### config.mk
export PLATFORM = asap7
export DESIGN_NAME = uart_param_flat
export DESIGN_NICKNAME = d
export VERILOG_FILES = /design/src/rtl/uart_param_if.sv /design/src/rtl/uart_param.sv /design/src/flat_wrapper.sv
export SDC_FILE = /design/constraint.sdc
export NUM_CORES = 1
export LEC_CHECK = 0
export ABC_CLOCK_PERIOD_IN_PS = 590
export BUFFER_PORTS_ARGS = -buffer_cell BUFx2_ASAP7_75t_R
export CAP_MARGIN = 30
export CORE_MARGIN = 1
export CORE_UTILIZATION = 25
export CORNER = WC
export CTS_CLUSTER_SIZE = 8
export DETAILED_ROUTE_END_ITERATION = 8
export GPL_TIMING_DRIVEN = 0
export SYNTH_ARGS = -nofsm -noshare
export SYNTH_HDL_FRONTEND = slang
export SYNTH_SLANG_ARGS = --single-unit
### constraint.sdc
# times in ps, capacitances in fF
create_clock -name clk -period 590 [get_ports clk]
set_clock_uncertainty 5 [all_clocks]
set_input_delay 29.5 -clock clk [delete_from_list [all_inputs] [get_ports clk]]
set_output_delay 29.5 -clock clk [all_outputs]
set_load 5 [all_outputs]
### src/rtl/uart_param_if.sv
// Parallel-side bundle of the UART: transmit request/payload towards the
// core, received payload and per-frame status back out of it.
interface uart_param_if #(
    parameter int DATA_BITS = 8
);
    logic [DATA_BITS-1:0] I_DATA;
    logic                 send_data;
    logic                 TiP;
    logic [DATA_BITS-1:0] O_DATA;
    logic                 NrD;
    logic                 parity_err;
    logic                 frame_err;

    // Client side: requests transmissions and consumes received frames
    modport master (
        output I_DATA, send_data,
        input  TiP, O_DATA, NrD, parity_err, frame_err
    );

    // UART core side
    modport slave (
        input  I_DATA, send_data,
        output TiP, O_DATA, NrD, parity_err, frame_err
    );
endinterface

### src/rtl/uart_param.sv
// Full-duplex UART with a compile-time frame format (5..8 data bits, optional
// odd/even parity, 1 or 2 stop bits). The receiver synchronises Rx through two
// flops, samples mid-bit, rejects false starts and flags parity/framing errors.
module uart_param #(
    parameter int BAUD_DIVIDER = 4,
    parameter int DATA_BITS    = 8,
    parameter int PARITY       = 0,
    parameter int STOP_BITS    = 1
) (
    input  logic clk,
    input  logic rst,
    input  logic Rx,
    output logic Tx,
    uart_param_if.slave bus
);
    localparam int                CNT_W      = $clog2(BAUD_DIVIDER);
    localparam logic [CNT_W-1:0]  BAUD_LAST  = CNT_W'(BAUD_DIVIDER - 1);
    localparam logic [CNT_W-1:0]  SAMPLE_PT  = CNT_W'(BAUD_DIVIDER / 2 - 1);
    localparam logic [3:0]        DATA_LAST  = 4'(DATA_BITS - 1);
    localparam logic [3:0]        STOP_LAST  = 4'(STOP_BITS - 1);
    localparam bit                HAS_PARITY = (PARITY != 0);

    typedef enum logic [2:0] {
        TX_IDLE, TX_START, TX_DATA, TX_PARITY, TX_STOP
    } tx_state_t;

    typedef enum logic [2:0] {
        RX_IDLE, RX_START, RX_DATA, RX_PARITY, RX_STOP, RX_BREAK
    } rx_state_t;

    // Parity bit that accompanies a payload: even -> XOR, odd -> inverted XOR
    function automatic logic parity_of(input logic [DATA_BITS-1:0] d);
        return (PARITY == 1) ? ~(^d) : (^d);
    endfunction

    // ------------------------------------------------------------------
    // Transmitter
    // ------------------------------------------------------------------
    tx_state_t            tx_state_q, tx_state_d;
    logic [CNT_W-1:0]     tx_cnt_q, tx_cnt_d;
    logic [3:0]           tx_bit_q, tx_bit_d;
    logic [DATA_BITS-1:0] tx_shift_q, tx_shift_d;
    logic                 tx_par_q, tx_par_d;
    logic                 tx_q, tx_d;
    logic                 tx_bit_end;

    // TX next state: one bit per BAUD_DIVIDER cycles; Tx is registered with
    // the value of the bit the next state presents, so it lines up with TiP.
    always_comb begin
        tx_state_d = tx_state_q;
        tx_cnt_d   = tx_cnt_q;
        tx_bit_d   = tx_bit_q;
        tx_shift_d = tx_shift_q;
        tx_par_d   = tx_par_q;
        tx_d       = 1'b1;
        tx_bit_end = (tx_cnt_q == BAUD_LAST);

        if (tx_state_q != TX_IDLE) begin
            tx_cnt_d = tx_bit_end ? '0 : tx_cnt_q + 1'b1;
        end

        case (tx_state_q)
            TX_IDLE: begin
                if (bus.send_data) begin
                    tx_state_d = TX_START;
                    tx_shift_d = bus.I_DATA;
                    tx_par_d   = parity_of(bus.I_DATA);
                    tx_cnt_d   = '0;
                    tx_bit_d   = '0;
                end
            end
            TX_START: begin
                if (tx_bit_end) begin
                    tx_state_d = TX_DATA;
                    tx_bit_d   = '0;
                end
            end
            TX_DATA: begin
                if (tx_bit_end) begin
                    tx_shift_d = tx_shift_q >> 1;
                    if (tx_bit_q == DATA_LAST) begin
                        tx_state_d = HAS_PARITY ? TX_PARITY : TX_STOP;
                        tx_bit_d   = '0;
                    end else begin
                        tx_bit_d = tx_bit_q + 1'b1;
                    end
                end
            end
            TX_PARITY: begin
                if (tx_bit_end) begin
                    tx_state_d = TX_STOP;
                    tx_bit_d   = '0;
                end
            end
            TX_STOP: begin
                if (tx_bit_end) begin
                    if (tx_bit_q == STOP_LAST) begin
                        tx_state_d = TX_IDLE;
                    end else begin
                        tx_bit_d = tx_bit_q + 1'b1;
                    end
                end
            end
            default: tx_state_d = TX_IDLE;
        endcase

        case (tx_state_d)
            TX_START:  tx_d = 1'b0;
            TX_DATA:   tx_d = tx_shift_d[0];
            TX_PARITY: tx_d = tx_par_d;
            default:   tx_d = 1'b1;
        endcase
    end

    // TX state register; reset parks the line idle-high
    always_ff @(posedge clk or posedge rst) begin
        if (rst) begin
            tx_state_q <= TX_IDLE;
            tx_cnt_q   <= '0;
            tx_bit_q   <= '0;
            tx_shift_q <= '0;
            tx_par_q   <= 1'b0;
            tx_q       <= 1'b1;
        end else begin
            tx_state_q <= tx_state_d;
            tx_cnt_q   <= tx_cnt_d;
            tx_bit_q   <= tx_bit_d;
            tx_shift_q <= tx_shift_d;
            tx_par_q   <= tx_par_d;
            tx_q       <= tx_d;
        end
    end

    assign Tx      = tx_q;
    assign bus.TiP = (tx_state_q != TX_IDLE);

    // ------------------------------------------------------------------
    // Receiver
    // ------------------------------------------------------------------
    logic rx_s1_q, rx_s2_q;
    logic rxs;

    // Two-flop synchroniser; idles high so reset does not look like a start
    always_ff @(posedge clk or posedge rst) begin
        if (rst) begin
            rx_s1_q <= 1'b1;
            rx_s2_q <= 1'b1;
        end else begin
            rx_s1_q <= Rx;
            rx_s2_q <= rx_s1_q;
        end
    end

    assign rxs = rx_s2_q;

    rx_state_t            rx_state_q, rx_state_d;
    logic [CNT_W-1:0]     rx_cnt_q, rx_cnt_d;
    logic [3:0]           rx_bit_q, rx_bit_d;
    logic [DATA_BITS-1:0] rx_shift_q, rx_shift_d;
    logic                 par_bad_q, par_bad_d;
    logic                 stop_bad_q, stop_bad_d;
    logic [DATA_BITS-1:0] o_data_q, o_data_d;
    logic                 nrd_q, nrd_d;
    logic                 perr_q, perr_d;
    logic                 ferr_q, ferr_d;
    logic                 rx_sample;

    // RX next state: counter restarts on the start edge, samples at mid-bit,
    // and the frame completes on the final stop sample without waiting for
    // the bit to end so the next start edge is never missed.
    always_comb begin
        rx_state_d = rx_state_q;
        rx_cnt_d   = rx_cnt_q;
        rx_bit_d   = rx_bit_q;
        rx_shift_d = rx_shift_q;
        par_bad_d  = par_bad_q;
        stop_bad_d = stop_bad_q;
        o_data_d   = o_data_q;
        nrd_d      = 1'b0;
        perr_d     = perr_q;
        ferr_d     = ferr_q;
        rx_sample  = (rx_cnt_q == SAMPLE_PT);

        if (rx_state_q != RX_IDLE && rx_state_q != RX_BREAK) begin
            rx_cnt_d = (rx_cnt_q == BAUD_LAST) ? '0 : rx_cnt_q + 1'b1;
        end

        case (rx_state_q)
            RX_IDLE: begin
                if (!rxs) begin
                    rx_state_d = RX_START;
                    rx_cnt_d   = '0;
                    rx_bit_d   = '0;
                    par_bad_d  = 1'b0;
                    stop_bad_d = 1'b0;
                end
            end
            RX_START: begin
                if (rx_sample) begin
                    rx_state_d = rxs ? RX_IDLE : RX_DATA;
                    rx_bit_d   = '0;
                end
            end
            RX_DATA: begin
                if (rx_sample) begin
                    rx_shift_d = {rxs, rx_shift_q[DATA_BITS-1:1]};
                    if (rx_bit_q == DATA_LAST) begin
                        rx_state_d = HAS_PARITY ? RX_PARITY : RX_STOP;
                        rx_bit_d   = '0;
                    end else begin
                        rx_bit_d = rx_bit_q + 1'b1;
                    end
                end
            end
            RX_PARITY: begin
                if (rx_sample) begin
                    par_bad_d  = (rxs != parity_of(rx_shift_q));
                    rx_state_d = RX_STOP;
                    rx_bit_d   = '0;
                end
            end
            RX_STOP: begin
                if (rx_sample) begin
                    if (rx_bit_q == STOP_LAST) begin
                        nrd_d      = 1'b1;
                        o_data_d   = rx_shift_q;
                        perr_d     = par_bad_q;
                        ferr_d     = stop_bad_q | ~rxs;
                        rx_state_d = rxs ? RX_IDLE : RX_BREAK;
                    end else begin
                        stop_bad_d = stop_bad_q | ~rxs;
                        rx_bit_d   = rx_bit_q + 1'b1;
                    end
                end
            end
            RX_BREAK: begin
                if (rxs) begin
                    rx_state_d = RX_IDLE;
                end
            end
            default: rx_state_d = RX_IDLE;
        endcase
    end

    // RX state and result registers; reset abandons any frame in flight
    always_ff @(posedge clk or posedge rst) begin
        if (rst) begin
            rx_state_q <= RX_IDLE;
            rx_cnt_q   <= '0;
            rx_bit_q   <= '0;
            rx_shift_q <= '0;
            par_bad_q  <= 1'b0;
            stop_bad_q <= 1'b0;
            o_data_q   <= '0;
            nrd_q      <= 1'b0;
            perr_q     <= 1'b0;
            ferr_q     <= 1'b0;
        end else begin
            rx_state_q <= rx_state_d;
            rx_cnt_q   <= rx_cnt_d;
            rx_bit_q   <= rx_bit_d;
            rx_shift_q <= rx_shift_d;
            par_bad_q  <= par_bad_d;
            stop_bad_q <= stop_bad_d;
            o_data_q   <= o_data_d;
            nrd_q      <= nrd_d;
            perr_q     <= perr_d;
            ferr_q     <= ferr_d;
        end
    end

    assign bus.O_DATA     = o_data_q;
    assign bus.NrD        = nrd_q;
    assign bus.parity_err = perr_q;
    assign bus.frame_err  = ferr_q;

endmodule

### src/flat_wrapper.sv
// flat-port wrapper written by rule: the top's interface ports become plain ports
module uart_param_flat 
#(
    parameter int BAUD_DIVIDER = 4,
    parameter int DATA_BITS    = 8,
    parameter int PARITY       = 0,
    parameter int STOP_BITS    = 1
)
  (clk, rst, Rx, Tx, bus_I_DATA, bus_send_data, bus_TiP, bus_O_DATA, bus_NrD, bus_parity_err, bus_frame_err);
  uart_param_if #(.DATA_BITS(DATA_BITS)) bus_i ();
  input  logic clk;
  input  logic rst;
  input  logic Rx;
  output logic Tx;
  input wire logic [$bits(bus_i.I_DATA)-1:0] bus_I_DATA;
  input wire logic [$bits(bus_i.send_data)-1:0] bus_send_data;
  output wire logic [$bits(bus_i.TiP)-1:0] bus_TiP;
  output wire logic [$bits(bus_i.O_DATA)-1:0] bus_O_DATA;
  output wire logic [$bits(bus_i.NrD)-1:0] bus_NrD;
  output wire logic [$bits(bus_i.parity_err)-1:0] bus_parity_err;
  output wire logic [$bits(bus_i.frame_err)-1:0] bus_frame_err;
  assign bus_i.I_DATA = bus_I_DATA;
  assign bus_i.send_data = bus_send_data;
  assign bus_TiP = bus_i.TiP;
  assign bus_O_DATA = bus_i.O_DATA;
  assign bus_NrD = bus_i.NrD;
  assign bus_parity_err = bus_i.parity_err;
  assign bus_frame_err = bus_i.frame_err;
  uart_param #(.BAUD_DIVIDER(BAUD_DIVIDER), .DATA_BITS(DATA_BITS), .PARITY(PARITY), .STOP_BITS(STOP_BITS)) u_core (.clk(clk), .rst(rst), .Rx(Rx), .Tx(Tx), .bus(bus_i));
endmodule
[After elaboration in Yosys (flattened, before gate mapping)]
Cells that the tools add are included.
Storage, ports and cells
  register bits after elaboration: 51
  latch bits: 0
  bits in writable memories: 0
  ROM bits: 0
  input bits: 12
  word-level logic and storage cells: 139
  memories: 0
Operators by class
  $add $sub $neg: 4
  $mul: 0
  divide/modulo/power cells: 0
  magnitude comparators: 0
  equality and inequality tests: 34
  shift-type cells: 0
  multiplexer cells: 56
  bitwise gates (word level): 2
  reductions and logical operators: 24
Operators with widths (number)
  2-to-1 mux 3 bit: 16
  2-to-1 mux 4 bit: 12
  case mux 4 bit (4 select lines): 2
  inequality test 2 x 1 -> 1 bit, second input constant: 11
  == test 3 x 2 -> 1 bit, second input constant: 6
  2-to-1 mux 2 bit: 9
  case mux 3 bit (6 select lines): 1
  2-to-1 mux 8 bit: 2
  case mux 8 bit (2 select lines): 1
  XOR reduction 8 bit: 2
  case mux 3 bit (5 select lines): 1
  AND reduction 6 bit: 2
  == test 3 x 1 -> 1 bit, second input constant: 3
  == test 3 bit, second input constant: 3
  2-to-1 mux 1 bit: 9
  AND reduction 3 bit: 3
  adder 4 x 1 -> 4 bit, second input constant: 2
  == test 4 x 3 -> 1 bit, second input constant: 2
  logical NOT 4 bit: 2
  inequality test 2 bit, second input constant: 4
  AND reduction 8 bit: 1
  nonzero test 4 bit: 2
  logical NOT 3 bit: 2
  nonzero test 2 bit: 3
  other kinds (14): 19

[Depth between registers and ports, before layout]
Gate-level depths: netlist (run 1).
  depth in word-level cells: 6
  gate-level depth with buffers: 8

[Least setup slack after synthesis (run 1)]
Ideal clock, no wire load.
  path type: reg-to-reg
  start point: register u_core.tx_state_q[1]
  end point: register u_core.tx_q, in the netlist u_core.Tx
  setup time: 10.9 ps
  data arrival time: 434.6 ps
  setup slack: 139.5 ps
  stages on the path, launching flop included: 8
  path buffers: 2
  clock period less this slack: 450.5 ps
  path through: DFFASRHQNx1 OR3x1 AO21x1 BUFx6f AO222x2 OR3x1 AO32x1 BUFx3
On the way
  elaborated cells between the ends (all ways): 19
  those cells by class: 7 x eq/ne; 11 x mux; 1 x reduce/logical
RTL lines
  start: declaration: RTL line uart_param.sv:39  | tx_state_t tx_state_q, tx_state_d;
  start signal: assignment: RTL line uart_param.sv:125  | tx_state_q <= tx_state_d;
  == test 3 x 2 -> 1 bit / logical NOT 3 bit (equally long branches): RTL line uart_param.sv:62  | case (tx_state_q)
  case mux 8 bit (2 select lines) *: RTL line uart_param.sv:62
  net u_core.tx_shift_d[0]: RTL line uart_param.sv:42  | logic [DATA_BITS-1:0] tx_shift_q, tx_shift_d;
  case mux 1 bit (3 select lines) *: RTL line uart_param.sv:107  | case (tx_state_d)
  net u_core.tx_d: RTL line uart_param.sv:44  | logic tx_q, tx_d;
  end signal: assignment: RTL line uart_param.sv:130  | tx_q <= tx_d;
  end: declaration: RTL line uart_param.sv:44
Mark *: on every way through the listed nets, which the timed path passes. The rest lies on a longest branch.
A chain may end at the register's enable or synchronous reset.

[Worst setup path after layout (run 1)]
  start point: register u_core.rx_state_q[2]
  end point: register u_core.o_data_q[5], in the netlist u_core.bus.O_DATA[5]
On the way
  word-level cells in the longest chain between the ends: 2
RTL lines
  start: declaration: RTL line uart_param.sv:156  | rx_state_t rx_state_q, rx_state_d;
  start signal: assignment: RTL line uart_param.sv:259  | rx_state_q <= rx_state_d;
  == test 3 bit: RTL line uart_param.sv:188  | case (rx_state_q)
  AND reduction 3 bit (no line)
  end signal: assignment: RTL line uart_param.sv:265  | o_data_q <= o_data_d;
  end: declaration: RTL line uart_param.sv:162  | logic [DATA_BITS-1:0] o_data_q, o_data_d;
No other way between the ends.

==> results.cfg, run 1 <==
[critical_path]
cp.required_ps = 644
worstSetupStartpointType = register
r2r_slack_ps = 94
worstReg2RegEnd = u_core.bus.O_DATA[5]$_DFFE_PP0P_
crit_type = register to register
r2r_cells = 6
crit_fanout = 10
rr_startpoint = u_core.rx_state_q[2]$_DFFE_PP0P_
end_kind = register
cp.arrival_ps = 550

[synthesis]
synthArstFlopShare = 1.00
syn_avg_cell_area_um2 = 0.143
syn-cell-area_um2 = 42.9
yosysSeqAreaShare = 0.450
synthCells = 300
synth.distinct_cells = 36
ys_warn_count = 1
synth-main-ff-cell = DFFASRHQNx1
ys_seq_elements = 51

[final_layout]
syn_to_final_growth_pct = 21.1
layout-drive-gt1-share = 0.342
fin_area_um2 = 52.0
stdcell_count = 491
final_core_util = 0.307
final_cell_mix = DFFASRHQNx1, TIEHIx1, BUFx2, INVx1, NAND2x1
layout.nets = 407
diodes = 0

[place]
dp.cells = 472
io_buffers = 24
place.gp.congestion = 0.514
placed_cell_area_um2 = 50.2
pre_cts_slack_ps = 99.6
dp_hpwl_um = 541

[clock_tree]
numCtsBuffers = 5
clk_pin_slew_ps = 42
htree_levels = 2
cts_sinks = 51
cts_root_buf = BUFx4
cts_tree = done
clk_path_buf_depth = 2
post_cts_resized = 0
clk_latency_ps = 84

[pwr]
p_clk_frac = 0.105
p_int_mw = 0.272
power_switching_mw = 0.174
switching_share = 0.390
power.leakage_nw = 485
combinationalPowerShare = 0.558
p_per_area_nw_per_um2 = 8590
finalPower_mw = 0.447
power_frac_seq = 0.337
max-vdd-ir-drop_mv = 2.41

[timing]
fin_crit_ps = 496
fin_crit_sh = 0.840
worstMarginPinSlew_ps = 111
drv_slew = 0
setup_viol = 0
slew_headroom = 0.653
rsz0062_at_grt = no
fmax_mhz = 2020
tns_ps = 0
hold_viol_final = 0
whs_ps = 6.34
setup_slack_ps = 94.2

[floorplanning]
rows = 48
die_w_um = 15.1
initial_core_util = 0.253
io_pins = 25
die-area_um2 = 228
coreArea_um2 = 169
fp.dieH_um = 15.1

[worst_hold_path]
hold_path_depth = 3
worstHoldEndpoint = u_core.tx_shift_q[4]$_DFFE_PP0P_
min_path_type = primary input to register
hold_start = bus_I_DATA[4]

[outcome]
status = completed

[routing]
route.vias.total = 2928
post_drt_wl_per_cell_um = 1.45
dr.pass1.iters = 3
ant_nets = 0
vias_per_cell = 5.96
drcViolationCount = 0
drtIter0Drc = 97
finalWirelength_um = 712

[grt]
grt_max_degree = 23
track_usage = 0.0392
overflow = 0
grt_pass1_wl_um = 1210
grt_pass1_vias = 2727

[job]
drv_cap = 0
[synth_stat cells, types with 2 or more instances]
cell / count / share of area
DFFASRHQNx1: 51 / 0.45
INVx1: 43 / 0.044
NAND2x1: 25 / 0.051
OA21x2: 24 / 0.057
AO21x1: 18 / 0.037
AND2x2: 16 / 0.033
XNOR2x2: 15 / 0.056
AOI21x1: 14 / 0.038
BUFx2: 14 / 0.024
NOR2x1: 13 / 0.026
AND3x1: 8 / 0.016
OR3x1: 8 / 0.016
AND4x1: 7 / 0.017
AO32x1: 6 / 0.016
AO221x2: 5 / 0.019
OR2x2: 5 / 0.010
OR4x1: 4 / 0.0095
AOI221x1: 3 / 0.014
OAI21x1: 3 / 0.0082
OAI22x1: 2 / 0.0068
[power groups by stage]
stage / clock [mW] / sequential (mW) / combinational, mW
after floorplan: 0 / 0.150 / 0.219
after global placement: 0 / 0.153 / 0.245
after detailed placement: 0 / 0.153 / 0.249
after CTS: 0.0483 / 0.151 / 0.250
after global routing: 0.0503 / 0.153 / 0.263
final: 0.0469 / 0.151 / 0.249
[routing by layer]
metal	global-route usage	vias up	routed length, µm
M1	-	1139	-
M2	0.0896	1654	301
M3	0.0798	121	354
M4	0.0161	14	51
M5	0.00469	0	5
M6	0	0	0
M7	0	-	0
[cell type report]
type | count | area [µm²]
fill | 783 | 117
sequential | 51 | 19.3
tie | 51 | 2.23
multi-input combinational | 188 | 20.3
timing repair buffer | 38 | 3.15
clock buffer | 7 | 0.889
buffer | 17 | 1.37
inverter | 43 | 1.91
tap | 96 | 2.80
[repair_timing]
| item | 4_1_cts | 5_1_grt |
|---|---|---|
| endpoints found under the hold margin | 35 | 0 |
| hold buffers | 12 | 0 |
| setup buffers | 0 | 0 |
[state kept, by name, indices dropped and copies added, names as in the netlist, 3 cells and up]
signal,cells
u_core.bus.O_DATA,8
u_core.rx_bit_q,4
u_core.tx_bit_q,4
u_core.rx_shift_q,8
u_core.tx_shift_q,8
u_core.rx_state_q,3
u_core.tx_state_q,3
[critical path, stage by stage (launching register included)]
cell,delay (ps)
DFFASRHQNx1,133
INVx1,77
AND2x2,51
AND3x1,36
BUFx2,57
BUFx2,66
OA21x2,43
[worst max-delay path by stage]
stage / start / endpoint / slack [ps] / depth (start not counted)
floorplan: u_core.tx_state_q[1]$_DFF_PP0_ / u_core.Tx$_DFF_PP1_ / 139 / 7
global placement: u_core.rx_state_q[2]$_DFFE_PP0P_ / u_core.bus.O_DATA[5]$_DFFE_PP0P_ / 102 / 6
detailed placement: u_core.rx_state_q[2]$_DFFE_PP0P_ / u_core.bus.O_DATA[5]$_DFFE_PP0P_ / 100 / 6
CTS: u_core.rx_state_q[2]$_DFFE_PP0P_ / u_core.bus.O_DATA[5]$_DFFE_PP0P_ / 93 / 6
global route: u_core.rx_state_q[2]$_DFFE_PP0P_ / u_core.bus.O_DATA[5]$_DFFE_PP0P_ / 75 / 6
finish: u_core.rx_state_q[2]$_DFFE_PP0P_ / u_core.bus.O_DATA[5]$_DFFE_PP0P_ / 94 / 6
[cells by family after synthesis]
family | synth area share
AND/OR/NAND/NOR | 0.194
flip-flops | 0.450
other | 0.00102
XOR/XNOR | 0.0598
AO/OA/AOI/OAI | 0.219
buffers and inverters | 0.0757
(Power assumes the default switching activity.)
==> run 2: changes to the inputs <==
- ABC_CLOCK_PERIOD_IN_PS: 590 -> 510
- clock period: 590 -> 510 ps (I/O delays scaled with it)
==> run 2 against run 1 <==
Against the previous run:
- final area up 0.17%
- sequential cell count unchanged
- clock-buffer cell count unchanged
- core utilization grew 0.052 points
- hold slack worse by 2.9 ps
- sequential share of layout area down 0.063 points
- critical endpoint is now u_core.Tx$_DFF_PP1_
- die area unchanged
- wire length decreased by 0.42%
- critical path type unchanged
- clock power increased by 16%
==> results.cfg, run 2 (synthesized netlist as in run 1, its figures left out) <==
[grt]
overflow = 0
grt_pass1_vias = 2714
use_m4 = 0.0161
top_usage_layer = M2
grt_max_degree = 23
use_m3 = 0.0791
grt_pass1_wl_um = 1210
use_m2 = 0.0891
track_usage = 0.0390

[place]
placed_cell_area_um2 = 50.2
io_buffers = 24
pre_cts_slack_ps = 19.6
dp_hpwl_um = 541
place.gp.congestion = 0.514

[timing]
fin_crit_ps = 472
hold_viol_final = 0
slew_headroom = 0.654
fin_crit_sh = 0.925
setup_viol = 0
tns_ps = 0
rsz0062_at_grt = no
fmax_mhz = 2120
worstMarginPinSlew_ps = 111
drv_slew = 0
setup_slack_ps = 38.1

[clock_tree]
numCtsBuffers = 5
cts_tree = done
cts_root_buf = BUFx4
clk_latency_ps = 84
htree_levels = 2
clk_path_buf_depth = 2
clk_pin_slew_ps = 40
cts_sinks = 51

[final_layout]
seq_area_um2 = 19.3
layout.nets = 408
syn_to_final_growth_pct = 21.3
fin_area_um2 = 52.1
final_cell_mix = BUFx2, DFFASRHQNx1, TIEHIx1, INVx1, NAND2x1
diodes = 0
fill_cells = 780
multiInputGateArea_um2 = 20.3
layout-drive-gt1-share = 0.346

[critical_path]
cp.required_ps = 590
worstSetupStartpointType = register
cp.arrival_ps = 552
crit_fanout = 9
end_kind = register
crit_type = register to register

[floorplanning]
rows = 48
initial_core_util = 0.253
die_w_um = 15.1
coreArea_um2 = 169
die-area_um2 = 228
fp.dieH_um = 15.1
io_pins = 25

[routing]
route.vias.total = 2924
vias_per_cell = 5.94
dr.pass1.iters = 3
drcViolationCount = 0
ant_nets = 0
drtIter0Drc = 103
finalWirelength_um = 709
post_drt_wl_per_cell_um = 1.44

[pwr]
max-vdd-ir-drop_mv = 2.78
power.leakage_nw = 487
p_per_area_nw_per_um2 = 9920
finalPower_mw = 0.517

[job]
drv_cap = 0

[outcome]
status = completed

[worst_hold_path]
min_path_type = primary input to register
-- run 2: cell types whose count changed in the layout (fill, tap and decap cells not counted) --
cell   delta
INVx2     +1
INVx1     -1
BUFx2     +1
-- run 2: path summary, 6_finish.rpt --
kind,start,to,depth (start not counted),slack (ps)
max,u_core.tx_state_q[1]$_DFF_PP0_,u_core.Tx$_DFF_PP1_,7,38
min,bus_I_DATA[1],u_core.tx_shift_q[1]$_DFFE_PP0P_,3,3
max reg2reg,u_core.tx_state_q[1]$_DFF_PP0_,u_core.Tx$_DFF_PP1_,7,38
min reg2reg,u_core.rx_s1_q$_DFF_PP1_,u_core.rx_s2_q$_DFF_PP1_,1,59
max in group asynchronous,rst,u_core.rx_s1_q$_DFF_PP1_,6,403
min in group asynchronous,rst,u_core.bus.O_DATA[4]$_DFFE_PP0P_,5,11
-- run 2: repair_timing --
action                                 CTS  global route
setup endpoints to repair                0             9
gates resized for setup                  0             1
hold buffers                            12             1
setup buffers                            0             0
endpoints found under the hold margin   36             1
-- run 2: layer usage --
metal | wire [µm] | vias to the layer above
M4 | 51 | 14
M3 | 352 | 120
M5 | 5 | 0
M2 | 299 | 1649
M6 | 0 | 0
M1 | - | 1141
M7 | 0 | -
-- run 2: stage by stage --
step,cells,util,hold WS [ps]
4_1_cts,491,0.307,0.794
6_report,492,0.307,3.43
3_3_place_gp,470,0.293,30.0
3_5_place_dp,472,0.296,29.4
2_1_floorplan,350,-,1.64
5_1_grt,492,0.307,0.235
-- run 2: critical path, cell delays in order, from the launching register on --
cell and delay (ps):
DFFASRHQNx1 132, OR3x1 72, AO21x1 41, BUFx6f 32
AO222x2 69, OR3x1 45, AO32x1 48, BUFx3 29
-- run 2: final cells by class --
type                       count  share of cell area
buffer                        17              0.0263
clock buffer                   7              0.0171
inverter                      43              0.0370
multi-input combinational    188               0.390
sequential                    51               0.371
tap                           96              0.0538
tie                           51              0.0428
timing repair buffer          39              0.0619
-- run 2: where the power goes --
group | leakage (nW) | internal (mW) | switching [mW] | total [mW]
clock | 15.8 | 0.0255 | 0.0286 | 0.0542
combinational | 354 | 0.148 | 0.140 | 0.288
sequential | 117 | 0.142 | 0.0326 | 0.174
